==> config.mk <==
export PLATFORM = ihp-sg13g2
export DESIGN_NAME = dispatch_queue_flat
export DESIGN_NICKNAME = d
export VERILOG_FILES = /design/src/rtl/dispatch_pkg.sv /design/src/rtl/dispatch_if.sv /design/src/rtl/dispatch_queue_cdb_wakeup.sv /design/src/rtl/dispatch_queue.sv /design/src/flat_wrapper.sv
export SDC_FILE = /design/constraint.sdc
export NUM_CORES = 1
export LEC_CHECK = 0
export CORE_UTILIZATION = 60
export DETAILED_ROUTE_END_ITERATION = 6
export DONT_BUFFER_PORTS = 1
export PLACE_DENSITY = 0.89
export SYNTH_ARGS = -nofsm -noshare
export SYNTH_HDL_FRONTEND = slang
export SYNTH_SLANG_ARGS = --single-unit
==> constraint.sdc <==
create_clock -name clk -period 1.7 [get_ports clk]
set_input_delay 0.085 -clock clk [delete_from_list [all_inputs] [get_ports clk]]
set_output_delay 0.085 -clock clk [all_outputs]
set_load 0.01 [all_outputs]
==> src/rtl/dispatch_pkg.sv <==
// Shared types and constants for the decode-to-dispatch queue.
// The packet layout is fixed here, so WIDTH/ROB/NUM_RS follow it.
package dispatch_pkg;

  localparam int DQ_WIDTH  = 31;
  localparam int DQ_ROB    = 2;
  localparam int DQ_NUM_RS = 4;
  localparam int DQ_RS_W   = $clog2(DQ_NUM_RS);

  localparam logic [3:0] RESET_ALU_CTRL = 4'b1111;
  localparam logic [2:0] RESET_FUNCT3   = 3'b111;

  typedef struct packed {
    logic [DQ_WIDTH:0]   pc;
    logic [DQ_WIDTH:0]   operand1;
    logic [DQ_WIDTH:0]   operand2;
    logic [DQ_WIDTH:0]   immExt;
    logic [3:0]          ALUControl;
    logic [DQ_RS_W-1:0]  RSstation;
    logic [DQ_ROB:0]     rob1;
    logic [DQ_ROB:0]     rob2;
    logic                busy1;
    logic                busy2;
    logic [DQ_ROB:0]     robInstr;
    logic [4:0]          destReg;
    logic                regWrite;
    logic                isJAL;
    logic                isJALR;
    logic                useImm;
    logic [2:0]          branchFunct3;
    logic [DQ_WIDTH:0]   predictPC;
    logic [1:0]          state;
  } decodePacket_t;

  localparam decodePacket_t BUBBLE_PKT = '{
    ALUControl:   RESET_ALU_CTRL,
    isJAL:        1'b1,
    isJALR:       1'b1,
    branchFunct3: RESET_FUNCT3,
    default:      '0
  };

endpackage

==> src/rtl/dispatch_if.sv <==
// Decode-side and dispatch-side signals of the dispatch queue.
// slave = the queue, master = decode/RS/ROB/CDB environment.
interface dispatch_if #(
  parameter int WIDTH  = dispatch_pkg::DQ_WIDTH,
  parameter int ROB    = dispatch_pkg::DQ_ROB,
  parameter int DEPTH  = 4,
  parameter int NUM_RS = dispatch_pkg::DQ_NUM_RS
);
  import dispatch_pkg::*;

  localparam int CW = $clog2(DEPTH) + 1;

  logic              inValid;
  logic              inReady;
  decodePacket_t     inPacket;
  logic [NUM_RS-1:0] stationFull;
  logic              robFull;
  logic              cdbValid;
  logic [ROB:0]      cdbROB;
  logic [WIDTH:0]    cdbResult;
  logic              outValid;
  logic              outFire;
  decodePacket_t     outPacket;
  logic              headStall;
  logic [CW-1:0]     count;

  modport master (
    output inValid, inPacket, stationFull, robFull,
    output cdbValid, cdbROB, cdbResult,
    input  inReady, outValid, outFire, outPacket,
    input  headStall, count
  );

  modport slave (
    input  inValid, inPacket, stationFull, robFull,
    input  cdbValid, cdbROB, cdbResult,
    output inReady, outValid, outFire, outPacket,
    output headStall, count
  );

endinterface

==> src/rtl/dispatch_queue_cdb_wakeup.sv <==
// Per-packet CDB tag compare: a matching busy operand takes the
// broadcast value and clears its busy flag.
module cdb_wakeup
  import dispatch_pkg::*;
(
  input  decodePacket_t       pkt,
  input  logic                cdbValid,
  input  logic [DQ_ROB:0]     cdbROB,
  input  logic [DQ_WIDTH:0]   cdbResult,
  output decodePacket_t       woken
);

  logic hit1;
  logic hit2;

  assign hit1 = cdbValid & pkt.busy1 & (pkt.rob1 == cdbROB);
  assign hit2 = cdbValid & pkt.busy2 & (pkt.rob2 == cdbROB);

  // replace each waiting operand independently
  always_comb begin
    woken = pkt;
    if (hit1) begin
      woken.operand1 = cdbResult;
      woken.busy1    = 1'b0;
    end
    if (hit2) begin
      woken.operand2 = cdbResult;
      woken.busy2    = 1'b0;
    end
  end

endmodule

==> src/rtl/dispatch_queue.sv <==
// In-order decode/dispatch buffer with CDB snooping,
// per-station dispatch stall and flush-on-redirect.
module dispatch_queue
  import dispatch_pkg::*;
#(
  parameter int WIDTH  = DQ_WIDTH,
  parameter int ROB    = DQ_ROB,
  parameter int DEPTH  = 4,
  parameter int NUM_RS = DQ_NUM_RS
) (
  input logic       clk,
  input logic       globalResetN,
  input logic       flush,
  dispatch_if.slave q
);

  localparam int PW = $clog2(DEPTH);
  localparam int CW = PW + 1;

  decodePacket_t     mem      [DEPTH];
  decodePacket_t     memWoken [DEPTH];
  decodePacket_t     inWoken;
  decodePacket_t     headWoken;
  logic [PW-1:0]     head;
  logic [PW-1:0]     tail;
  logic [CW-1:0]     cnt;
  logic [ROB:0]      tag;
  logic [WIDTH:0]    result;
  logic [NUM_RS-1:0] stFull;
  logic              empty;
  logic              full;
  logic              valid;
  logic              enq;
  logic              fire;

  assign tag    = q.cdbROB;
  assign result = q.cdbResult;
  assign stFull = q.stationFull;

  for (genvar i = 0; i < DEPTH; i++) begin : g_wake
    cdb_wakeup u_wake (
      .pkt       (mem[i]),
      .cdbValid  (q.cdbValid),
      .cdbROB    (tag),
      .cdbResult (result),
      .woken     (memWoken[i])
    );
  end

  cdb_wakeup u_wake_in (
    .pkt       (q.inPacket),
    .cdbValid  (q.cdbValid),
    .cdbROB    (tag),
    .cdbResult (result),
    .woken     (inWoken)
  );

  cdb_wakeup u_wake_head (
    .pkt       (mem[head]),
    .cdbValid  (q.cdbValid),
    .cdbROB    (tag),
    .cdbResult (result),
    .woken     (headWoken)
  );

  assign empty = (cnt == '0);
  assign full  = (cnt == CW'(DEPTH));
  assign valid = !empty & !flush;
  assign enq   = q.inValid & !full & !flush;

  // empty queue presents the bubble encoding
  always_comb begin
    q.outPacket = BUBBLE_PKT;
    if (!empty) q.outPacket = headWoken;
  end

  assign fire = valid & !q.robFull
              & !stFull[q.outPacket.RSstation];

  assign q.inReady   = !full;
  assign q.outValid  = valid;
  assign q.outFire   = fire;
  assign q.headStall = valid & !fire;
  assign q.count     = cnt;

  // storage: every entry snoops the CDB each cycle
  always_ff @(posedge clk or negedge globalResetN) begin
    if (!globalResetN) begin
      for (int i = 0; i < DEPTH; i++) mem[i] <= '0;
    end else begin
      for (int i = 0; i < DEPTH; i++) mem[i] <= memWoken[i];
      if (enq) mem[tail] <= inWoken;
    end
  end

  // pointers and occupancy
  always_ff @(posedge clk or negedge globalResetN) begin
    if (!globalResetN) begin
      head <= '0;
      tail <= '0;
      cnt  <= '0;
    end else if (flush) begin
      head <= '0;
      tail <= '0;
      cnt  <= '0;
    end else begin
      if (enq)  tail <= tail + 1'b1;
      if (fire) head <= head + 1'b1;
      unique case ({enq, fire})
        2'b10:   cnt <= cnt + 1'b1;
        2'b01:   cnt <= cnt - 1'b1;
        default: cnt <= cnt;
      endcase
    end
  end

endmodule

==> src/flat_wrapper.sv <==
// flat-port wrapper written by rule: the top's interface ports become plain ports
module dispatch_queue_flat import dispatch_pkg::*;
#(
  parameter int WIDTH  = DQ_WIDTH,
  parameter int ROB    = DQ_ROB,
  parameter int DEPTH  = 4,
  parameter int NUM_RS = DQ_NUM_RS
)
  (clk, globalResetN, flush, q_inValid, q_inPacket, q_stationFull, q_robFull, q_cdbValid, q_cdbROB, q_cdbResult, q_inReady, q_outValid, q_outFire, q_outPacket, q_headStall, q_count);
  dispatch_if #(.WIDTH(WIDTH), .ROB(ROB), .DEPTH(DEPTH), .NUM_RS(NUM_RS)) q_i ();
  input logic clk;
  input logic globalResetN;
  input logic flush;
  input wire logic [$bits(q_i.inValid)-1:0] q_inValid;
  input wire logic [$bits(q_i.inPacket)-1:0] q_inPacket;
  input wire logic [$bits(q_i.stationFull)-1:0] q_stationFull;
  input wire logic [$bits(q_i.robFull)-1:0] q_robFull;
  input wire logic [$bits(q_i.cdbValid)-1:0] q_cdbValid;
  input wire logic [$bits(q_i.cdbROB)-1:0] q_cdbROB;
  input wire logic [$bits(q_i.cdbResult)-1:0] q_cdbResult;
  output wire logic [$bits(q_i.inReady)-1:0] q_inReady;
  output wire logic [$bits(q_i.outValid)-1:0] q_outValid;
  output wire logic [$bits(q_i.outFire)-1:0] q_outFire;
  output wire logic [$bits(q_i.outPacket)-1:0] q_outPacket;
  output wire logic [$bits(q_i.headStall)-1:0] q_headStall;
  output wire logic [$bits(q_i.count)-1:0] q_count;
  assign q_i.inValid = q_inValid;
  assign q_i.inPacket = q_inPacket;
  assign q_i.stationFull = q_stationFull;
  assign q_i.robFull = q_robFull;
  assign q_i.cdbValid = q_cdbValid;
  assign q_i.cdbROB = q_cdbROB;
  assign q_i.cdbResult = q_cdbResult;
  assign q_inReady = q_i.inReady;
  assign q_outValid = q_i.outValid;
  assign q_outFire = q_i.outFire;
  assign q_outPacket = q_i.outPacket;
  assign q_headStall = q_i.headStall;
  assign q_count = q_i.count;
  dispatch_queue #(.WIDTH(WIDTH), .ROB(ROB), .DEPTH(DEPTH), .NUM_RS(NUM_RS)) u_core (.clk(clk), .globalResetN(globalResetN), .flush(flush), .q(q_i));
endmodule
### Word level (Yosys, flattened, before mapping)

Cells that the tools add are included.

* multiplexer cells: 40
* add/subtract/negate cells: 4
* bitwise gates (word level): 32
* reductions and logical operators: 11
* shift operators: 0
* eq/ne operators: 15
* $mul: 0
* $lt $le $gt $ge: 4
* div/mod/pow operators: 0

Operators by type and width (number)
* $bwmux W764: 1
* $mux W191: 4
* $mux W732: 1
* $mux W32: 12
* $bmux W191 S2: 1
* $demux W191 S2: 1
* $eq A3 B3 Y1: 12
* $and A1 B1 Y1: 30
* $mux W1: 13
* $mux W2: 4
* $ge A3 B3 Y1 const B: 2
* $logic_not A1 Y1: 6
* $not A2 Y3: 2
* $pmux W3 S2: 1
* $add A2 B1 Y2 const B: 2
* $reduce_bool A2 Y1: 2
* $add A3 B1 Y3 const B: 1
* $eq A3 B3 Y1 const B: 1
* $logic_not A3 Y1: 1
* $lt A2 B3 Y1 const B: 1
* $lt A3 B1 Y1 const B: 1
* $mux W3: 1
* $reduce_bool A3 Y1: 1
* $sub A3 B1 Y3 const B: 1
* 4 further kinds: 4

* flip-flop bits (word level): 771
* RAM bits: 0
* memory bits (read-only): 0
* word-level logic and storage cells: 185
* latch bits: 0
* bits of input ports: 236
* memories kept: 0

### Longest topological paths before layout

Gate-level depths: netlist of run 1.

* depth in word-level cells: 15
* depth in mapped cells: 12

### Modules after synthesis

Synthesis of run 1 repeated with hierarchy kept, for this count alone.

* cell total of the unflattened synthesis: 3372
* area, all modules: 79038.9 µm²

Modules (own cells, without submodules)
* dispatch_queue: area each 64766.8 µm², cells each 2130, times used 1
* cdb_wakeup: area each 2378.7 µm², cells each 207, times used 6

### Worst setup path after synthesis of run 1

No wires, ideal clock.

* path type: register to register
* start point: reg u_core.head[0]
* end point: reg u_core.cnt[1], in the netlist u_core.q.count[1]
* stages on the path, launching flop included: 9
* period minus slack after synthesis: 1.442 ns
* data arrival time: 1.320 ns
* path slack: 0.258 ns
* cells stage by stage: dfrbpq_1 buf_16 mux4_1 mux2_1 a221oi_1 nand2_2 buf_8 a22oi_1 mux2_1

* longest elaborated chain between the ends: 12
* elaborated cells on any way between the ends: 14
* classes of those cells: eq/ne: 2; mux: 8; bitwise: 2; reduce/logical: 2

Ends and longest elaborated chain
* start: declaration: line dispatch_queue.sv:24 `logic [PW-1:0] head;`
* start signal: assignment: line dispatch_queue.sv:108 `if (fire) head <= head + 1'b1;`
* $not A2 Y3 (implied by the code) *: line dispatch_queue.sv:59 `.pkt (mem[head]),`
* $bmux W191 S2 *: line dispatch_queue.sv:59
* $mux W191 (implied by the code) * (2 in series): line dispatch_queue.sv:59
* $mux W191 *: line dispatch_queue.sv:74 `if (!empty) q.outPacket = headWoken;`
* $bmux W1 S2 *: line dispatch_queue.sv:78 `& !stFull[q.outPacket.RSstation];`
* $mux W1 (implied by the code) *: line dispatch_queue.sv:78
* $logic_not A1 Y1 *: line dispatch_queue.sv:78
* $and A1 B1 Y1 *: line dispatch_queue.sv:78
* $eq A2 B1 Y1 or $eq A2 B2 Y1 (tied branches): line dispatch_queue.sv:109 `unique case ({enq, fire})`
* $pmux W3 S2: line dispatch_queue.sv:109
* $mux W3: line dispatch_queue.sv:102 `end else if (flush) begin`
* end signal: assignment: line dispatch_queue.sv:110 `2'b10: cnt <= cnt + 1'b1;`
* end signal: assignment: line dispatch_queue.sv:111 `2'b01: cnt <= cnt - 1'b1;`
* end signal: assignment: line dispatch_queue.sv:112 `default: cnt <= cnt;`
* end: declaration: line dispatch_queue.sv:26 `logic [CW-1:0] cnt;`

Every way passes the cells marked *; elsewhere a longest branch is shown, timed or not. The select of a mux whose other input is x is not followed.
A chain may end at the register's enable or synchronous reset.

### Worst setup path in the final report of run 1

Ends and elaborated chain as after synthesis.

==> flow_summary.ini, run 1 <==
[yosys]
netlist_instances = 2671
synth.area.top_cells = dfrbpq_1 56%, mux2_1 16%, mux4_1 11%, a22oi_1 4.2%, o21ai_1 3.6%
ys_seq_elements = 771
synth_comb_area_leader = multiplexers
synth_compound_area_share_pct = 7.90
syn_area_um2 = 66900
synth_fp_nets = 2907
synthMuxAreaShare_pct = 26.5
synth.avg_cell_area_um2 = 25.0
yosys.area_share.simple_pct = 3.71
synthFlopType = dfrbpq_1
yosysWarnings = 1
synth_top_area_share_pct = 56.5
yosysMostFrequentCell = dfrbpq_1
synthTopCellsByCount = 771 x dfrbpq_1, 574 x mux2_1, 267 x o21ai_1
yosysSeqAreaShare_pct = 56.5
synth_cell_types = 32
synth_top_area_cell = dfrbpq_1
synthXorXnorAreaFrac_pct = 0.890

[global_routing]
grt_antenna_before_repair = 1
track_usage_pct = 15.5
grt_pass1_vias = 28000
globalRouteOverflowTotal = 0
grt_max_degree = 288
grt_pass1_wl_um = 244000

[final_layout]
fin_cells = 3289
drive_gt1_share_pct = 13.7
fin_nets = 3504
area_growth_pct = 18.9

[routing]
dr_wl_metal4_um = 17900
drc = 0
wl_metal2_um = 86300
ant_nets = 0
wl_metal3_um = 68700
vias = 28500
drt_wl_total_um = 174000
drt_iter0_markers = 3023
drt-wirelength-per-cell_um = 52.8
dr.pass1.iters = 5
via_per_inst = 8.66

[floorplanning]
io_pins = 434
die_x_um = 369
fp-row-count = 87
initial_core_util_pct = 61.0
tap_cells = 0
coreArea_um2 = 110000
dieArea_um2 = 136000
die_height_um = 369

[clock_network]
numCtsBuffers = 114
clk_pin_slew_ps = 20
cts_sinks = 771
clk_latency_ps = 350
cts_tree = built
root_buffer = buf_16
htree_levels = 4
clock_path_buffers = 3

[setup_path]
arrival_ps = 2150
cp_num_buf_inv = 6
cpPeakStageDelay_ps = 300
cp.required_ps = 1930
timing.rr.start = u_core.head[0]
cp-end-kind = flop
startpoint = u_core.head[0]
crit_path_cell_trace = buf_1, buf_8, mux4_1, mux2_1, a221oi_1, buf_2, nand2_2, buf_1, buf_1, buf_2, a22oi_1, mux2_1
critPathSlowestCell = mux4_1
cp_top_family = multiplexers
cp_max_fo = 4
path_class = reg -> reg
crit_top_cell = buf_1
critPathLaunchType = flop

[sta]
setup_violations = 72
slew_headroom_pct = 78.3
finalCriticalPeriod_ps = 1920
tightest_slew_ps = 543
finalWorstSetupSlack_ps = -219
fmaxAchievable_ghz = 0.521
holdWs_ps = -87.3
clock_skew_ps = 11.7
hold_viol = 49
drv_fanout = 3
rsz0062_at_grt = yes
final_max_slew_viol_count = 0
finalCritPeriodShare_pct = 113

[pwr]
seq_power_share_pct = 57.1
comb_power_share_pct = 15.9
p_sw_uw = 12900
p_int_uw = 49100
power_density_nw_per_um2 = 781
p_leak_uw = 2.74
p_sw_share_pct = 20.8
ir_drop_mv = 14.9
power_frac_clock_pct = 27.0

[place]
port_buffers = 0
hpwl_um = 108000
dp.cells = 2881
globalplace.congestion = 0.566

[run]
max_cap_violations = 0

[outcome]
status = finished with violations
violations = negative hold slack, max-fanout violations, negative setup slack

[min_path]
hold_path_class = in -> async
[power groups by stage]
stage                     Sequential (uW)  Combinational, uW  Clock [uW]
after floorplan                     34300               6360           0
after global placement              34700               7810           0
after CTS                           35100               9060       16500
final                               35500               9850       16800
after global routing                35800              10400       17300
after detailed placement            35200               8180           0
[cell usage in the layout, fill, tap and decap left out, types with 2 or more instances in the layout]
cell	netlist	routed
a21oi_1	2	2
a221oi_1	2	2
a22oi_1	257	257
and2_1	73	7
and2_2	0	66
and3_1	3	2
antennanp	0	7
buf_1	51	298
buf_16	1	143
buf_2	115	101
buf_4	73	40
buf_8	14	53
dfrbpq_1	771	769
dfrbpq_2	0	2
dlygate4sd3_1	0	230
inv_1	38	36
inv_2	0	2
mux2_1	574	573
mux4_1	191	191
nand2_1	8	7
nand2_2	1	2
nand3_1	11	11
nand4_1	12	12
nor2_1	20	18
nor2_2	1	3
nor2b_1	126	96
nor2b_2	0	30
nor4_2	1	3
o21ai_1	267	267
or2_1	9	9
xnor2_1	15	15
xor2_1	26	26
[layer usage]
metal,share of wire (%),track usage (%),vias to the layer above
Metal3,40,22.0,2187
Metal5,0.38,0.145,-
Metal2,50,39.6,14200
Metal4,10,2.27,69
Metal1,-,-,12000
[repair_timing]
item,CTS,global route
gates resized for setup,190,102
hold buffers,230,2
endpoints found under the setup margin,213,548
endpoints found under the hold margin,895,52
setup buffers,20,19
pin swaps,18,12
[metrics by stage]
stage          total power (uW)  util (%)  TNS [ps]  setup slack [ps]  cell area [um2]
2_1_floorplan             40600         -         0               258            66900
3_3_place_gp              42600      62.1     -6950              -214            68100
3_5_place_dp              43300      62.1    -18700              -339            68100
4_1_cts                   60700      71.7    -12510              -228            78700
5_1_grt                   63500      72.5    -32610              -355            79500
6_report                  62100      72.5    -11450              -219            79500
[logic make-up (layout without fill, tap and decap cells)]
logic type,Yosys count,after routing
flops,771,771
mux,765,765
compound gates,530,530
buf+inv,292,903
simple gates,272,272
xor+xnor,41,41
other cells,0,7
[flip-flops by register name, indices dropped and copies added, names as in the netlist]
| name | count |
|---|---|
| u_core.tail | 2 |
| u_core.q.count | 3 |
| u_core.head | 2 |
| u_core.mem | 764 |
[path summary, 6_finish.rpt]
path,endpoint,slack (ps),depth (start not counted)
max reg2reg,u_core.q.count[1],-220,12
min,u_core.mem[35],-90,0
max in group asynchronous,u_core.mem[447],340,6
min in group clk,u_core.q.count[2],60,3
max,u_core.q.count[1],-220,12
min reg2reg,u_core.mem[50],310,2
[final cells by class]
cell class / count / area [um2]
clock buffer: 130 / 5900
fill: 3689 / 30200
antenna: 7 / 38.1
multi-input combinational: 1608 / 26300
timing repair buffer: 735 / 9260
inverter: 38 / 210
sequential: 771 / 37800
(Power assumes the default switching activity.)
==> run 2: changes to the inputs <==
--- a/config.mk
+++ b/config.mk
@@ -9,6 +9,7 @@
 export DETAILED_ROUTE_END_ITERATION = 6
 export DONT_BUFFER_PORTS = 1
 export PLACE_DENSITY = 0.89
+export SLEW_MARGIN = 20
 export SYNTH_ARGS = -nofsm -noshare
 export SYNTH_HDL_FRONTEND = slang
 export SYNTH_SLANG_ARGS = --single-unit
==> constraint.sdc (replaced) <==
create_clock -name clk -period 1.8 [get_ports clk]
set_input_delay 0.09 -clock clk [delete_from_list [all_inputs] [get_ports clk]]
set_output_delay 0.09 -clock clk [all_outputs]
set_load 0.01 [all_outputs]
==> run 2 against run 1 <==
Final cell count decreased by 0.40%. Power decreased by 5.9%. Core utilization is 0.68 points lower. Combinational power fell by 7.2%. Critical path depth down 2. Flip-flop and latch count unchanged. Clock power decreased by 6%. Sequential power is 5.9% lower. Register-to-register slack improved by 120 ps. The flow still finishes with violations (negative hold slack, max-fanout violations, negative setup slack). Design area is 0.94% lower. Largest power group unchanged. Die area is the same.
==> flow_summary.ini, run 2 (same netlist as run 1, synthesis figures left out) <==
[outcome]
status = finished with violations
violations = negative hold slack, max-fanout violations, negative setup slack

[routing]
ant_nets = 0
drt-wirelength-per-cell_um = 51.8
via_per_inst = 8.70
wl_metal2_um = 83100
dr_wl_metal4_um = 17000
vias = 28500
drc = 0
wl_metal3_um = 69300
drt_wl_total_um = 170000
dr.pass1.iters = 5
drt_iter0_markers = 3069

[sta]
finalSetupTns_ps = -8490
clock_skew_ps = 14.4
rsz0062_at_grt = yes
finalCritPeriodShare_pct = 110
fmaxAchievable_ghz = 0.507
hold_viol = 9
setup_violations = 72
final_max_slew_viol_count = 0
drv_fanout = 3
slew_headroom_pct = 78.0
finalCriticalPeriod_ps = 1970
tightest_slew_ps = 551
finalWorstSetupSlack_ps = -173
holdWs_ps = -61.4

[place]
port_buffers = 0
hpwl_um = 108000
dp.cells = 2878
globalplace.congestion = 0.569

[setup_path]
startpoint = u_core.head[0]
crit_path_cell_trace = buf_8, mux4_1, xor2_1, nor2_2, nand4_1, buf_4, buf_16, buf_16, mux2_2, and2_2
critPathLaunchType = flop
cp.required_ps = 1710
cp_num_buf_inv = 4
arrival_ps = 1880
cp-end-kind = output port
crit_top_cell = buf_16
critPathSlowestCell = mux4_1
path_class = reg -> out
timing.rr.start = u_core.head[0]
cpPeakStageDelay_ps = 250
cp_top_family = multiplexers
cp_max_fo = 8

[global_routing]
globalRouteOverflowTotal = 0
grt_max_degree = 288
grt_antenna_before_repair = 2
grt_pass1_wl_um = 243000
grt_pass1_vias = 27800
track_usage_pct = 15.4

[pwr]
p_leak_uw = 2.76
power_uw = 58400
power_density_nw_per_um2 = 742
ir_drop_mv = 15.5

[clock_network]
root_buffer = buf_16
clock_path_buffers = 3
htree_levels = 4
numCtsBuffers = 114
clk_latency_ps = 350
cts_tree = built
cts_sinks = 771
clk_pin_slew_ps = 30

[final_layout]
regMostFlops = u_core.mem
final_common_cell = dfrbpq_1
seqCellArea_um2 = 37800
post-route-util_pct = 71.8
drive_gt1_share_pct = 11.8
largest_register_ffs = 764
fillers = 3717
final_cell_mix = 770 x dfrbpq_1, 568 x mux2_1, 324 x buf_1, 267 x o21ai_1, 257 x a22oi_1
fin_nets = 3494
area_growth_pct = 17.7
fin_cells = 3276
multi_input_area_um2 = 26200

[floorplanning]
dieArea_um2 = 136000
tap_cells = 0
fp-row-count = 87
io_pins = 434
die_height_um = 369
coreArea_um2 = 110000
initial_core_util_pct = 61.0
die_x_um = 369

[min_path]
hold_path_class = in -> async

[run]
max_cap_violations = 0
## run 2: cell types whose count changed in the layout (fill, tap and decap cells not counted), sizes merged
cell / before / now
buf: 635 / 623
dlygate4sd3: 230 / 232
antennanp: 7 / 4
## run 2: worst paths after layout
check	depth (start not counted)	slack [ps]	end
setup / recovery	10	-170	q_outPacket[103]
hold / removal	0	-60	u_core.mem[88]
setup reg to reg	11	-100	u_core.q.count[1]
hold reg to reg	2	310	u_core.mem[240]
max in group asynchronous	6	400	u_core.mem[289]
min in group clk	3	40	u_core.mem[622]
## run 2: report_power, final
group	internal (uW)	switching, uW
registers	30900	2490
clock network	10500	5370
logic	4930	4220
total	46300	12100
## run 2: routing by layer
layer / vias to the layer above / share of wire, % / track usage, %
Metal1: 12000 / - / -
Metal5: - / 0.23 / 0.0824
Metal2: 14300 / 49 / 39.6
Metal3: 2156 / 41 / 22.1
Metal4: 65 / 10 / 1.90
## run 2: final cells by class
type,instances,area share [%]
antenna,4,0.0276
clock buffer,130,7.49
inverter,38,0.265
multi-input combinational,1608,33.3
sequential,771,48.0
timing repair buffer,725,11.0
## run 2: metrics by stage
stage,setup WS (ps),cell area (um2)
3_5_place_dp,-79.3,67900
4_1_cts,-109,78300
5_1_grt,-277,78800
6_report,-173,78800
3_3_place_gp,21.1,67900
2_1_floorplan,358,66900
## run 2: repair_timing
action                                  CTS  global route
endpoints found under the setup margin  190           276
hold endpoints to repair                849            10
setup buffers                            17            14
hold buffers                            231             2
resized for setup                       146            70
pin swaps                                15            14
==> run 3: changes to the inputs <==
--- a/config.mk
+++ b/config.mk
@@ -6,6 +6,7 @@
 export NUM_CORES = 1
 export LEC_CHECK = 0
 export CORE_UTILIZATION = 60
+export CTS_BUF_LIST = sg13g2_buf_4
 export DETAILED_ROUTE_END_ITERATION = 6
 export DONT_BUFFER_PORTS = 1
 export PLACE_DENSITY = 0.89
==> run 3 against run 2 <==
The run still ends with negative hold slack, max-fanout violations, negative setup slack unresolved. Critical path depth did not move. Clock skew increased by 21 ps. Non-clock buffer count increased by 131. Flip-flop and latch count is the same. Maximum frequency shrank 12%. Clock power decreased by 46%. Critical path type unchanged. Largest cell class unchanged.
==> flow_summary.ini, run 3 (same netlist as run 1, synthesis figures left out) <==
[setup_path]
cpPeakStageDelay_ps = 250
arrival_ps = 2160
crit_path_cell_trace = buf_8, mux4_1, xor2_1, nor2_1, nand4_1, buf_8, buf_16, buf_1, mux2_1, and2_2
cp-end-kind = output port
critPathLaunchType = flop
cp.required_ps = 1710
path_class = reg -> out
cp_max_fo = 8
critPathSlowestCell = mux4_1
crit_top_cell = buf_8

[clock_network]
clk_latency_ps = 610
clock_path_buffers = 4
clk_pin_slew_ps = 50
htree_levels = 5
root_buffer = buf_4
cts_sinks = 771
numCtsBuffers = 180
cts_tree = built

[global_routing]
grt_pass1_vias = 28300
grt_antenna_before_repair = 4
grt_pass1_wl_um = 244000
grt_max_degree = 288
track_usage_pct = 15.5
globalRouteOverflowTotal = 0

[floorplanning]
tap_cells = 0
die_height_um = 369
fp-row-count = 87
io_pins = 434
die_x_um = 369
dieArea_um2 = 136000
initial_core_util_pct = 61.0
coreArea_um2 = 110000

[sta]
finalWorstSetupSlack_ps = -454
finalCriticalPeriod_ps = 2250
clock_skew_ps = 35.8
holdWs_ps = -407
fmaxAchievable_ghz = 0.444
rsz0062_at_grt = yes
final_max_slew_viol_count = 0
setup_violations = 135
slew_headroom_pct = 77.2
tightest_slew_ps = 571
finalCritPeriodShare_pct = 125
drv_fanout = 1
hold_viol = 287

[min_path]
hold_path_class = in -> async

[place]
port_buffers = 0
hpwl_um = 108000
globalplace.congestion = 0.569

[pwr]
p_sw_share_pct = 22.6
power_frac_clock_pct = 16.6
p_int_uw = 40000
power_density_nw_per_um2 = 655
p_leak_uw = 2.72
seq_power_share_pct = 64.6
p_sw_uw = 11700
comb_power_share_pct = 18.8
ir_drop_mv = 8.68

[routing]
ant_nets = 0
drt_iter0_markers = 3499
drc = 0
via_per_inst = 8.48
dr.pass1.iters = 5
drt_wl_total_um = 179000
drt-wirelength-per-cell_um = 50.9
vias = 29800

[final_layout]
regMostFlops = u_core.mem
final_cell_mix = 769 x dfrbpq_1, 569 x mux2_1, 357 x dlygate4sd3_1, 311 x buf_1, 267 x o21ai_1
fillers = 3734
fin_nets = 3691
drive_gt1_share_pct = 15.8
area_growth_pct = 18.1
final_common_cell = dfrbpq_1
seqCellArea_um2 = 37800
largest_register_ffs = 764
multi_input_area_um2 = 26500
post-route-util_pct = 72.0

[outcome]
status = finished with violations
violations = negative hold slack, max-fanout violations, negative setup slack

[run]
max_cap_violations = 0
-- run 3: cell types whose count changed in the layout (fill, tap and decap cells not counted), sizes merged --
| cell | before | now |
|---|---|---|
| dlygate4sd3 | 232 | 357 |
| antennanp | 4 | 1 |
| inv | 38 | 96 |
| buf | 623 | 682 |
-- run 3: cell type report --
class                      instances  area share [%]
sequential                       771            47.8
multi-input combinational       1608            33.6
timing repair buffer             856            14.6
clock buffer                     183            3.36
clock inverter                    58           0.459
inverter                          38           0.264
antenna                            1         0.00689
-- run 3: critical path: cells and delay by family (launching register included) --
kind / cells / cell delay (ps)
DFF: 1 / 230
buffers and inverters: 4 / 440
xor gates and xnor gates: 1 / 110
and+or+nand+nor: 3 / 360
muxes: 2 / 420
-- run 3: layer usage --
metal	wire length (um)	track usage [%]
Metal2	89100	39.7
Metal3	69900	22.1
Metal4	19200	1.88
Metal5	854	0.0749
-- run 3: stage by stage --
| stage | TNS, ps | setup WS [ps] | total power [uW] | area, um2 | std cells |
|---|---|---|---|---|---|
| 2_1_floorplan | 0 | 358 | 38400 | 66900 | 2671 |
| 3_3_place_gp | 0 | 21.1 | 40200 | 67900 | 2877 |
| 3_5_place_dp | -950 | -79.3 | 40900 | 67900 | 2878 |
| 4_1_cts | -32990 | -393 | 49700 | 77200 | 3430 |
| 5_1_grt | -58590 | -626 | 53100 | 79000 | 3515 |
| 6_report | -29860 | -454 | 51700 | 79000 | 3515 |
-- run 3: path summary, 6_finish.rpt --
check	cells past startpoint	slack, ps	endpoint	startpoint
max in group asynchronous	6	670	u_core.mem[744]	globalResetN
max reg2reg	12	-130	u_core.q.count[1]	u_core.head[0]
min in group clk	5	0	u_core.mem[149]	q_cdbROB[0]
min	0	-410	u_core.mem[202]	globalResetN
max	10	-450	q_outPacket[143]	u_core.head[0]
min reg2reg	1	320	u_core.mem[411]	u_core.mem[411]
-- run 3: power by group through the flow --
stage | logic, uW | registers [uW] | clock network, uW
after floorplan | 6010 | 32400 | 0
after global placement | 7360 | 32800 | 0
after detailed placement | 7710 | 33200 | 0
after CTS | 8780 | 32900 | 8040
after global routing | 10200 | 33700 | 9130
final | 9720 | 33400 | 8600
-- run 3: repair_timing --
action                                  in CTS  in global routing
hold endpoints to repair                  1057                372
endpoints found under the setup margin     204                335
pin swaps                                   24                  8
gates resized for setup                    280                108
hold buffers                               292                 66
setup buffers                               20                 16
